## src/rtl/ntt_sdf_ctrl.sv

```systemverilog
// Per-stage control for an SDF NTT/INTT butterfly stage: fifo1 addressing,
// butterfly/feedback select, twiddle index and output-beat valid/last tracking.
module ntt_sdf_ctrl #(
  parameter int unsigned LOG_N   = 8,
  parameter int unsigned K       = 0,
  parameter int unsigned TW_BASE = 1,
  parameter int unsigned LAT     = 1,
  localparam int unsigned AW     = (K > 0) ? K : 1
) (
  input  logic             clk,
  input  logic             rst,
  input  logic             in_valid,
  output logic             in_ready,
  output logic             wr_en,
  output logic [AW-1:0]    fifo1_addr,
  output logic             sel,
  output logic [LOG_N-1:0] tw_idx,
  output logic             out_valid,
  output logic             out_last
);

  typedef enum logic [1:0] {
    EMPTY  = 2'd0,
    STREAM = 2'd1,
    DRAIN  = 2'd2
  } mode_t;

  localparam logic [LOG_N-1:0] CNT_ONE  = LOG_N'(1);
  localparam logic [LOG_N-1:0] TAIL_END = LOG_N'((1 << K) - 1);
  localparam logic [LOG_N-1:0] TW_B     = LOG_N'(TW_BASE);

  mode_t            r_mode, w_mode_nxt;
  logic [LOG_N-1:0] r_cnt, w_cnt_nxt;
  logic             r_pend, w_pend_nxt;
  logic             w_adv;
  logic             w_sel;
  logic             w_beat_valid;
  logic             w_beat_last;

  assign w_sel    = r_cnt[K];
  assign in_ready = (r_mode != DRAIN);
  assign wr_en    = w_adv;
  assign sel      = w_sel;
  assign tw_idx   = TW_B + (r_cnt >> (K + 1));

  generate
    if (K == 0) begin : g_addr_k0
      assign fifo1_addr = '0;
    end else begin : g_addr
      assign fifo1_addr = r_cnt[AW-1:0];
    end
  endgenerate

  always_comb begin
    w_adv        = (in_valid && in_ready) || (r_mode == DRAIN);
    w_beat_valid = w_adv && (w_sel || r_pend);
    // pend marks feedback data still sitting in fifo1; its last word leaves at cnt==D-1
    w_beat_last  = w_adv && r_pend && (r_cnt == TAIL_END);

    w_mode_nxt = r_mode;
    w_cnt_nxt  = r_cnt;
    w_pend_nxt = r_pend;

    if (w_adv) begin
      w_cnt_nxt = r_cnt + CNT_ONE;
      if (w_sel) begin
        w_pend_nxt = 1'b1;
      end
    end

    unique case (r_mode)
      EMPTY: begin
        if (w_adv) begin
          w_mode_nxt = STREAM;
        end
      end
      STREAM: begin
        if ((r_cnt == '0) && r_pend && !in_valid) begin
          w_mode_nxt = DRAIN;
        end
      end
      DRAIN: begin
        if (r_cnt == TAIL_END) begin
          w_mode_nxt = EMPTY;
          w_cnt_nxt  = '0;
          w_pend_nxt = 1'b0;
        end
      end
      default: begin
        w_mode_nxt = EMPTY;
      end
    endcase
  end

  always_ff @(posedge clk or posedge rst) begin
    if (rst) begin
      r_mode <= EMPTY;
      r_cnt  <= '0;
      r_pend <= 1'b0;
    end else begin
      r_mode <= w_mode_nxt;
      r_cnt  <= w_cnt_nxt;
      r_pend <= w_pend_nxt;
    end
  end

  generate
    if (LAT == 0) begin : g_lat0
      assign out_valid = w_beat_valid;
      assign out_last  = w_beat_last;
    end else begin : g_lat
      logic [LAT-1:0] r_vpipe;
      logic [LAT-1:0] r_lpipe;

      // Free-running shift: stalls become bubbles rather than holding beats
      always_ff @(posedge clk or posedge rst) begin
        if (rst) begin
          r_vpipe <= '0;
          r_lpipe <= '0;
        end else begin
          r_vpipe <= LAT'({r_vpipe, w_beat_valid});
          r_lpipe <= LAT'({r_lpipe, w_beat_last});
        end
      end

      assign out_valid = r_vpipe[LAT-1];
      assign out_last  = r_lpipe[LAT-1];
    end
  endgenerate

endmodule

```

## config.mk

```make
export PLATFORM = ihp-sg13g2
export DESIGN_NAME = ntt_sdf_ctrl
export DESIGN_NICKNAME = d
export VERILOG_FILES = /design/src/rtl/ntt_sdf_ctrl.sv
export SDC_FILE = /design/constraint.sdc
export NUM_CORES = 1
export LEC_CHECK = 0
export ABC_AREA = 1
export BUFFER_PORTS_ARGS = -buffer_cell sg13g2_buf_2
export CAP_MARGIN = 10
export CORE_AREA = 18 18 81 84
export DETAILED_ROUTE_END_ITERATION = 7
export DIE_AREA = 0 0 99 102
export MAX_ROUTING_LAYER = Metal4
export PLACE_DENSITY = 0.64
export SLEW_MARGIN = 15
export SYNTH_ARGS = -nofsm -noshare
export SYNTH_HDL_FRONTEND = slang
export SYNTH_SLANG_ARGS = --single-unit
```

## constraint.sdc

```tcl
create_clock -name clk -period 1.8 [get_ports clk]
set_input_delay 0.36 -clock clk [delete_from_list [all_inputs] [get_ports clk]]
set_output_delay 0.36 -clock clk [all_outputs]
set_load 0.1 [all_outputs]
```

# Yosys cells after proc, flatten, opt, wreduce, memory -nomap -nowiden
# Index checks and enable logic that the tools add are counted.
word_totals:
  reg_bits: 13
  inputBits: 3
  output_inout_bits: 14
  wordCells: 36
op_classes:
  add_sub_neg: 2
  n_eq_ne: 6
  mux: 11
  reduce_logical: 12
ops:
  columns: ["operator", "n"]
  rows:
  - ["$mux W8", 3]
  - ["$add A1 B7 Y8 const A", 1]
  - ["$add A8 B1 Y8 const B", 1]
  - ["$logic_not A8 Y1", 1]
  - ["$logic_and A1 B1 Y1", 6]
  - ["$mux W2", 3]
  - ["$ne A2 B2 Y1 const B", 3]
  - ["$pmux W2 S3", 1]
  - ["$mux W1", 4]
  - ["$reduce_and A3 Y1", 1]
  - ["$eq A2 B1 Y1 const B", 1]
  - ["$eq A2 B2 Y1 const B", 1]
  - ["$logic_not A2 Y1", 1]
  - ["$logic_or A1 B1 Y1", 2]
  - ["$ne A2 B1 Y1 const B", 1]
  - ["$logic_not A1 Y1", 1]

# Logic depth before layout (Yosys ltp)
# Gate-level depths: netlist (run 1).
logic_depth:
  ltp_word: 6
  ltp_mapped: 8
  ltp_nobuf: 8

# Least setup slack after synthesis (run 1)
# OpenSTA, ideal clock, no wires.
synth_path:
  path_kind: "register -> output"
  startpoint: "register r_cnt[1]"
  endpoint: "output tw_idx[6]"
  arrival_ns: 1.236
  required_time_ns: 1.440
  setup_slack_ns: 0.204
  stages_incl_launch_ff: 5
  n_path_buf: 0
  path_cell_list: "dfrbpq_1 -> nand2_2 -> nor2_2 -> nand3_1 -> xnor2_1"
synth_via:
  elab_chain_len: 1
synth_rtl:
  columns: ["item", "line_no", "rtl"]
  rows:
  - ["start, declared", "33", "logic [LOG_N-1:0] r_cnt, w_cnt_nxt;"]
  - ["start signal, assigned", "102", "r_cnt <= w_cnt_nxt;"]
  - ["$add A1 B7 Y8", "44", "assign tw_idx = TW_B + (r_cnt >> (K + 1));"]
  - ["end, declared", "17", "output logic [LOG_N-1:0] tw_idx,"]
# Every way passes these cells.

# Worst setup path after layout (run 1)
# Same ends and word-level chain as after synthesis.

==> flow_metrics.env, run 1 <==
export IMPL_cts_num_sinks=13
export IMPL_port_buffers=15
export IMPL_drv_cap=0
export IMPL_startpoint="r_cnt[1]"
export IMPL_gp_congestion=0.562
export IMPL_ctsResizeCount=0
export IMPL_p_per_area_nw_per_um2=1060
export IMPL_vdd_drop_max_mv=7.74
export IMPL_cp_end_kind="output pin"
export IMPL_drt_wirelength_per_cell_microns=18.0
export IMPL_required_ns=1.44
export IMPL_cts_tree="done"
export IMPL_clk_latency_ns=0.17
export IMPL_synth_area_sq_um=1280
export IMPL_num_vias=568
export IMPL_routed_wl_microns=2010
export IMPL_die_height_microns=102
export IMPL_viasPerCell=5.07
export IMPL_syn_num_nets=95
export IMPL_status="finished, final reports clean"
export IMPL_post_cts_setup_buffers=0
export IMPL_min_period_over_period_pct=85.2
export IMPL_finalInstanceArea_sq_um=1460
export IMPL_die_x_microns=99
export IMPL_crit_type="reg -> out"
export IMPL_rr_worst_depth=8
export IMPL_antenna_left=0
export IMPL_seqPwrFrac_pct=37.6
export IMPL_slew_headroom_pct=91.4
export IMPL_h_tree_depth=1
export IMPL_cts_hold_buf=0
export IMPL_cts_inserted_buffers=3
export IMPL_tightest_slew_ns=0.215
export IMPL_antenna_found_initial=0
export IMPL_path_clk_slew_ns=0.08
export IMPL_r2r_end="r_cnt[6]"
export IMPL_n_antenna_cell=0
export IMPL_internal_power_mw=0.761
export IMPL_layout_nets=116
export IMPL_area_growth_pct=13.7
export IMPL_yosysSeqAreaShare_pct=49.7
export IMPL_grt_pass1_wl_microns=3430
export IMPL_clock_fmax_mhz=652
export IMPL_period_needed_ns=1.53
export IMPL_hold_viol_final=0
export IMPL_holdPathStages=2
export IMPL_final_cell_mix="24 x nand2_1, 18 x buf_2, 17 x inv_1"
export IMPL_post_synth_cell_area_avg_sq_um=13.9
export IMPL_finalPower_mw=1.55
export IMPL_synthCells=92
export IMPL_yosysWarnings=1
export IMPL_drt_pass1_iter_count=3
export IMPL_ios=17
export IMPL_p_clk_share_pct=6.0
export IMPL_fin_skew_ns=0.00764
export IMPL_fillers=271
export IMPL_yosysTopAreaCell="dfrbpq_1"
export IMPL_cp_start_kind="flop"
export IMPL_cts_root_buffer="buf_2"
export IMPL_dp_hpwl_microns=1680
export IMPL_synth_seq_cells=13
export IMPL_p_leak_nw=164
export IMPL_rsz0062_at_grt="false"
export IMPL_grt_use_total_pct=4.29
export IMPL_post_place_cells=108
export IMPL_core_area_sq_um=4010
export IMPL_row_count=17
export IMPL_combPwrFrac_pct=56.4
export IMPL_grt_max_degree=8
export IMPL_maxSlewViolCount=0
export IMPL_p_sw_share_pct=50.9
export IMPL_ys_types=17
export IMPL_fp_dieArea_sq_um=10100
export IMPL_drive_above_1_share_pct=25.0
export IMPL_tns_ns=0
export IMPL_critPathArrivalTime_ns=1.17
export IMPL_layout_cells_non_filler=112
export IMPL_grt_pass1_vias=591
export IMPL_cp_endpoint="tw_idx[6]"
export IMPL_drtIter0Drc=18
export IMPL_overflow=0
export IMPL_synth_top_area_share_pct=49.7
export IMPL_setup_violations=0
export IMPL_drv_fanout=0
export IMPL_start_util_pct=31.9
export IMPL_clockBufferDepth=2
export IMPL_cp_max_fo=5
export IMPL_min_path_type="reg -> reg"
export IMPL_layout_commonest_cell="nand2_1"
export IMPL_drc=0
export IMPL_power_net_switching_mw=0.789
export IMPL_netlist_top_cells_area="dfrbpq_1 50%, nand2_1 14%, inv_1 6.8%"
export IMPL_r2r_start="r_mode[0]"
export IMPL_dpl_cell_area_sq_um=1420
export IMPL_taps=0
export IMPL_r2r_setup_slack_ns=0.81
==> cells in the mapped netlist <==
master and count:
tielo 1, nand3_1 3, inv_1 16, nor2_1 9, nand2_2 2, and2_1 2
nand2_1 24, o21ai_1 2, dfrbpq_1 13, buf_1 1, nor2_2 5, xnor2_1 6
inv_4 2, a22oi_1 1, nor3_1 1, inv_2 1, a21oi_1 3
==> kinds of logic (layout without fill, tap and decap cells) <==
logic type / Yosys count / after routing / share of synthesized area (%)
AOI/OAI and AO/OA: 6 / 6 / 4.39
xor gates and xnor gates: 6 / 6 / 6.80
buffers and inverters: 20 / 40 / 9.63
other: 1 / 1 / 0.567
and+or+nand+nor: 46 / 46 / 28.9
DFF: 13 / 13 / 49.7
==> power groups by stage <==
stage          registers [mW]  logic [mW]  clock network (mW)
5_1_grt                 0.591       0.939               0.108
6_report                0.583       0.874              0.0935
3_3_place_gp            0.589       0.879                   0
2_1_floorplan           0.645       0.664                   0
3_5_place_dp            0.592       0.881                   0
4_1_cts                 0.583       0.885              0.0995
==> flip-flops by register name (all words and copies together) (netlist names) <==
name	flops
r_mode	2
out_last	1
r_cnt	8
out_valid	1
r_pend	1
==> per-layer routing <==
metal | track usage, % | vias to the layer above | share of wire (%) | wire length, microns
Metal1 | - | 320 | - | -
Metal2 | 8.32 | 244 | 58 | 1160
Metal3 | 4.50 | 4 | 42 | 841
Metal4 | 0 | 0 | 0.25 | 5
Metal5 | - | - | 0 | 0
==> critical path: stages, from the launching register on <==
cell,delay (ns)
dfrbpq_1,0.23
nand2_2,0.10
nor2_2,0.11
nand3_1,0.21
xnor2_1,0.11
buf_2,0.24
==> worst min path at each step <==
stage | from | end | slack, ns
floorplan | r_pend | r_pend | 0.28
global placement | r_cnt[2] | r_cnt[2] | 0.29
detailed placement | r_pend | r_pend | 0.30
CTS | r_pend | r_pend | 0.32
global route | r_pend | r_pend | 0.34
finish | r_pend | r_pend | 0.32
==> final cells by class <==
cell class / instances / area, sq um / area share, %
Multi-Input combinational cell: 58 / 513 / 35.2
Clock inverter: 1 / 5.44 / 0.374
Timing Repair Buffer: 17 / 151 / 10.3
Inverter: 19 / 116 / 7.97
Tie cell: 1 / 7.26 / 0.498
Clock buffer: 3 / 27.2 / 1.87
Sequential cell: 13 / 637 / 43.7
==> through the flow <==
step | setup slack, ns | utilization, % | hold slack (ns)
floorplan | 0.204 | - | 0.278
global placement | 0.504 | 35.5 | 0.293
detailed placement | 0.466 | 35.5 | 0.296
CTS | 0.238 | 36.3 | 0.321
global route | 0.128 | 36.3 | 0.340
finish | 0.266 | 36.3 | 0.318
(Power assumes the default switching activity.)
==> run 2, diff against run 1 <==
--- a/config.mk
+++ b/config.mk
@@ -8,11 +8,13 @@
 export ABC_AREA = 1
 export BUFFER_PORTS_ARGS = -buffer_cell sg13g2_buf_2
 export CAP_MARGIN = 10
+export CELL_PAD_IN_SITES_DETAIL_PLACEMENT = 1
+export CELL_PAD_IN_SITES_GLOBAL_PLACEMENT = 1
 export CORE_AREA = 18 18 81 84
 export DETAILED_ROUTE_END_ITERATION = 7
 export DIE_AREA = 0 0 99 102
 export MAX_ROUTING_LAYER = Metal4
-export PLACE_DENSITY = 0.64
+export PLACE_DENSITY = 0.77
 export SLEW_MARGIN = 15
 export SYNTH_ARGS = -nofsm -noshare
 export SYNTH_HDL_FRONTEND = slang
==> run 2 against run 1 <==
Against the previous run:
- count of clock-buffer cells in the layout is the same
- highest routed layer is now Metal3
- sequential power is essentially flat
- power grew 1.0%
- first-iteration DRC count grew 17%
- largest power group unchanged
==> flow_metrics.env, run 2 (synthesis results as in run 1) <==
export IMPL_status="finished, final reports clean"
export IMPL_h_tree_depth=1
export IMPL_vdd_drop_max_mv=5.17
export IMPL_taps=0
export IMPL_dpl_cell_area_sq_um=1420
export IMPL_clockBufferDepth=2
export IMPL_p_leak_nw=151
export IMPL_fin_skew_ns=0.00503
export IMPL_cts_inserted_buffers=3
export IMPL_drt_wirelength_per_cell_microns=20.7
export IMPL_wirelength_metal2_microns=1340
export IMPL_critPathArrivalTime_ns=1.21
export IMPL_ios=17
export IMPL_maxSlewViolCount=0
export IMPL_min_path_type="reg -> reg"
export IMPL_layout_commonest_cell="nand2_1"
export IMPL_reg_top3="r_cnt (8), r_mode (2)"
export IMPL_route_metal3_wl_microns=981
export IMPL_path_clk_slew_ns=0.07
export IMPL_required_ns=1.44
export IMPL_overflow=0
export IMPL_cp_start_kind="flop"
export IMPL_drc=0
export IMPL_row_count=17
export IMPL_crit_type="reg -> out"
export IMPL_clock_fmax_mhz=637
export IMPL_gp_congestion=0.570
export IMPL_cts_num_sinks=13
export IMPL_finalInstanceArea_sq_um=1460
export IMPL_fp_dieArea_sq_um=10100
export IMPL_area_growth_pct=13.7
export IMPL_die_x_microns=99
export IMPL_post_place_cells=108
export IMPL_ctsResizeCount=0
export IMPL_p_per_area_nw_per_um2=1070
export IMPL_grt_pass1_vias=684
export IMPL_drv_fanout=0
export IMPL_post_route_util_pct=36.3
export IMPL_start_util_pct=31.9
export IMPL_grt_pass1_wl_microns=4020
export IMPL_die_height_microns=102
export IMPL_min_period_over_period_pct=87.2
export IMPL_drtIter0Drc=21
export IMPL_largest_register="r_cnt"
export IMPL_tns_ns=0
export IMPL_core_area_sq_um=4010
export IMPL_cp_max_fo=5
export IMPL_drv_cap=0
export IMPL_rsz0062_at_grt="false"
export IMPL_post_cts_setup_buffers=0
export IMPL_drt_pass1_iter_count=4
export IMPL_layout_nets=116
export IMPL_largest_reg_flops=8
export IMPL_dp_hpwl_microns=1910
export IMPL_finalPower_mw=1.57
export IMPL_period_needed_ns=1.57
export IMPL_antenna_left=0
export IMPL_viasPerCell=5.22
export IMPL_final_cell_mix="24 x nand2_1, 18 x buf_2, 17 x inv_1"
export IMPL_port_buffers=15
export IMPL_setup_violations=0
export IMPL_drive_above_1_share_pct=25.0
export IMPL_num_vias=585
export IMPL_antenna_found_initial=0
export IMPL_slew_headroom_pct=91.3
export IMPL_hold_viol_final=0
export IMPL_grt_max_degree=9
export IMPL_metal4_length_microns=0
export IMPL_clk_latency_ns=0.17
export IMPL_tightest_slew_ns=0.218
export IMPL_n_antenna_cell=0
export IMPL_routed_wl_microns=2320
export IMPL_layout_cells_non_filler=112
export IMPL_cts_root_buffer="buf_2"
export IMPL_cts_hold_buf=0
export IMPL_grt_use_total_pct=4.94
export IMPL_cts_tree="done"
export IMPL_cp_end_kind="output pin"
run 2: through the flow:
step | hold WS (ns) | setup slack, ns
after floorplan | 0.278 | 0.204
after global placement | 0.293 | 0.505
after detailed placement | 0.300 | 0.436
after CTS | 0.321 | 0.217
after global routing | 0.344 | 0.0778
final | 0.322 | 0.230
run 2: report_power, final:
group	internal, mW	total [mW]	switching, mW
sequential	0.534	0.585	0.0514
clock	0.0352	0.0929	0.0576
combinational	0.192	0.887	0.695
run 2: critical path, cell delays in order (launching register included):
cell	delay, ns
dfrbpq_1	0.22
nand2_2	0.10
nor2_2	0.12
nand3_1	0.23
xnor2_1	0.13
buf_2	0.24
run 2: layout make-up:
type                            instances  area [sq um]
Fill cell                             315          2550
Clock inverter                          1          5.44
Tie cell                                1          7.26
Multi-Input combinational cell         58           513
Inverter                               19           116
Clock buffer                            3          27.2
Timing Repair Buffer                   17           151
Sequential cell                        13           637
run 2: metal layers:
layer / share of wire (%) / global-route usage (%)
Metal4: 0 / 0
Metal3: 42 / 5.39
Metal5: 0 / -
Metal2: 58 / 9.31
run 2: path summary, 6_finish.rpt:
path | startpoint | endpoint | slack (ns) | depth (start not counted)
max in group asynchronous | rst | r_cnt[7] | 1.00 | 3
worst max register to register | r_mode[0] | r_cnt[3] | 0.73 | 9
worst min-delay path | r_cnt[2] | r_cnt[2] | 0.32 | 2
min in group asynchronous | rst | r_mode[1] | 0.53 | 2
worst max-delay path | r_cnt[1] | tw_idx[6] | 0.23 | 5
worst min register to register | r_cnt[2] | r_cnt[2] | 0.32 | 2
==> run 3, diff against run 2 <==
==> constraint.sdc (replaced) <==
create_clock -name clk -period 1.8 [get_ports clk]
set_input_delay 0.54 -clock clk [delete_from_list [all_inputs] [get_ports clk]]
set_output_delay 0.54 -clock clk [all_outputs]
set_load 0.1 [all_outputs]
==> run 3 against run 2 <==
Against the previous run:
- flip-flop and latch count did not move
- highest routed layer is now Metal4
- clock power rose by 2.3%
- power rose by 0.16%
- critical path depth rose by 1
- first-iteration DRC count rose by 19%
- sequential power barely moved
- critical endpoint unchanged
- sequential share of layout area fell by 0.64 points
- combinational power barely moved
- worst setup slack got worse by 0.10 ns
- die area did not move
- utilization rose by 0.54 points
==> flow_metrics.env, run 3 (synthesis results as in run 1) <==
export IMPL_cp_max_fo=5
export IMPL_period_needed_ns=1.67
export IMPL_ios=17
export IMPL_rsz0062_at_grt="false"
export IMPL_final_cell_mix="24 x nand2_1, 18 x buf_2, 17 x inv_1"
export IMPL_clockBufferDepth=2
export IMPL_cp_start_kind="flop"
export IMPL_finalPower_mw=1.57
export IMPL_layout_nets=118
export IMPL_row_count=17
export IMPL_cts_num_sinks=13
export IMPL_fin_skew_ns=0.0102
export IMPL_post_place_cells=108
export IMPL_cts_hold_buf=0
export IMPL_reg_top3="r_cnt (8), r_mode (2)"
export IMPL_n_antenna_cell=0
export IMPL_largest_register="r_cnt"
export IMPL_routed_wl_microns=2330
export IMPL_grt_use_total_pct=5.00
export IMPL_cp_end_kind="output pin"
export IMPL_cts_inserted_buffers=3
export IMPL_num_vias=610
export IMPL_crit_family="simple AND/OR/NAND/NOR gates"
export IMPL_port_buffers=15
export IMPL_tightest_slew_ns=0.218
export IMPL_drv_cap=0
export IMPL_overflow=0
export IMPL_start_util_pct=31.9
export IMPL_path_clk_slew_ns=0.08
export IMPL_maxSlewViolCount=0
export IMPL_die_x_microns=99
export IMPL_core_area_sq_um=4010
export IMPL_cp_num_cells=6
export IMPL_drive_above_1_share_pct=25.4
export IMPL_min_period_over_period_pct=93.0
export IMPL_antenna_found_initial=0
export IMPL_cp_slowest_cell="dfrbpq_1"
export IMPL_h_tree_depth=1
export IMPL_worstPathCellList="nand2_2 -> nor2_2 -> nand3_1 -> buf_4 -> xnor2_1 -> buf_2"
export IMPL_path_buf_inv=2
export IMPL_viasPerCell=5.35
export IMPL_status="finished, final reports clean"
export IMPL_drt_pass1_iter_count=4
export IMPL_setup_violations=0
export IMPL_hold_viol_final=0
export IMPL_p_per_area_nw_per_um2=1060
export IMPL_grt_max_degree=8
export IMPL_antenna_left=0
export IMPL_die_height_microns=102
export IMPL_layout_cells_non_filler=114
export IMPL_slowest_delay_ns=0.23
export IMPL_rr_worst_depth=8
export IMPL_taps=0
export IMPL_drv_fanout=0
export IMPL_required_ns=1.26
export IMPL_slew_headroom_pct=91.3
export IMPL_min_path_type="reg -> reg"
export IMPL_clock_fmax_mhz=598
export IMPL_drtIter0Drc=25
export IMPL_dp_hpwl_microns=1960
export IMPL_cts_tree="done"
export IMPL_vdd_drop_max_mv=4.50
export IMPL_hold_slack_ns=0.328
export IMPL_tns_ns=0
export IMPL_layout_commonest_cell="nand2_1"
export IMPL_cts_root_buffer="buf_2"
export IMPL_drt_wirelength_per_cell_microns=20.5
export IMPL_area_growth_pct=15.4
export IMPL_drc=0
export IMPL_gp_congestion=0.577
export IMPL_critPathArrivalTime_ns=1.13
export IMPL_largest_reg_flops=8
export IMPL_clk_latency_ns=0.18
export IMPL_grt_pass1_wl_microns=4020
export IMPL_grt_pass1_vias=647
export IMPL_fp_dieArea_sq_um=10100
export IMPL_crit_type="reg -> out"
export IMPL_p_leak_nw=152
export IMPL_holdPathStages=2
run 3: worst paths after layout:
check,start,endpoint,slack (ns)
min in group asynchronous,rst,r_mode[0],0.70
max in group asynchronous,rst,r_cnt[6],0.83
max reg2reg,r_mode[0],r_cnt[6],0.75
min,r_pend,out_last,0.33
min reg2reg,r_pend,out_last,0.33
max,r_cnt[1],tw_idx[6],0.13
run 3: timing repair:
| item | CTS | global route |
|---|---|---|
| setup buffers | 0 | 2 |
| setup endpoints to repair | 0 | 3 |
| gates resized for setup | 0 | 0 |
run 3: per-stage QoR:
| step | util [%] | cell area [sq um] | setup WS (ns) |
|---|---|---|---|
| CTS | 36.3 | 1460 | 0.00662 |
| floorplan | - | 1280 | 0.0241 |
| detailed placement | 35.5 | 1420 | 0.236 |
| global route | 36.9 | 1480 | 0.0119 |
| global placement | 35.5 | 1420 | 0.263 |
| finish | 36.9 | 1480 | 0.126 |
run 3: tightest hold or removal path, stage by stage, from the launching register on:
cell,delay (ns)
dfrbpq_1,0.21
nand2_1,0.06
nor2_1,0.03
run 3: where the power goes:
group / switching [mW] / internal (mW)
clock network: 0.0597 / 0.0352
logic: 0.693 / 0.194
registers: 0.0523 / 0.533
run 3: per-layer routing:
| metal | track usage, % | wire length, microns | up-vias |
|---|---|---|---|
| Metal5 | - | 0 | - |
| Metal1 | - | - | 325 |
| Metal2 | 9.92 | 1330 | 279 |
| Metal3 | 5.05 | 978 | 6 |
| Metal4 | 0 | 24 | 0 |
run 3: area by class of cell:
cell class | instances | area (sq um)
fill | 303 | 2530
clock inverter | 1 | 5.44
sequential | 13 | 637
timing repair buffer | 19 | 172
inverter | 19 | 116
tie | 1 | 7.26
clock buffer | 3 | 27.2
multi-input combinational | 58 | 513
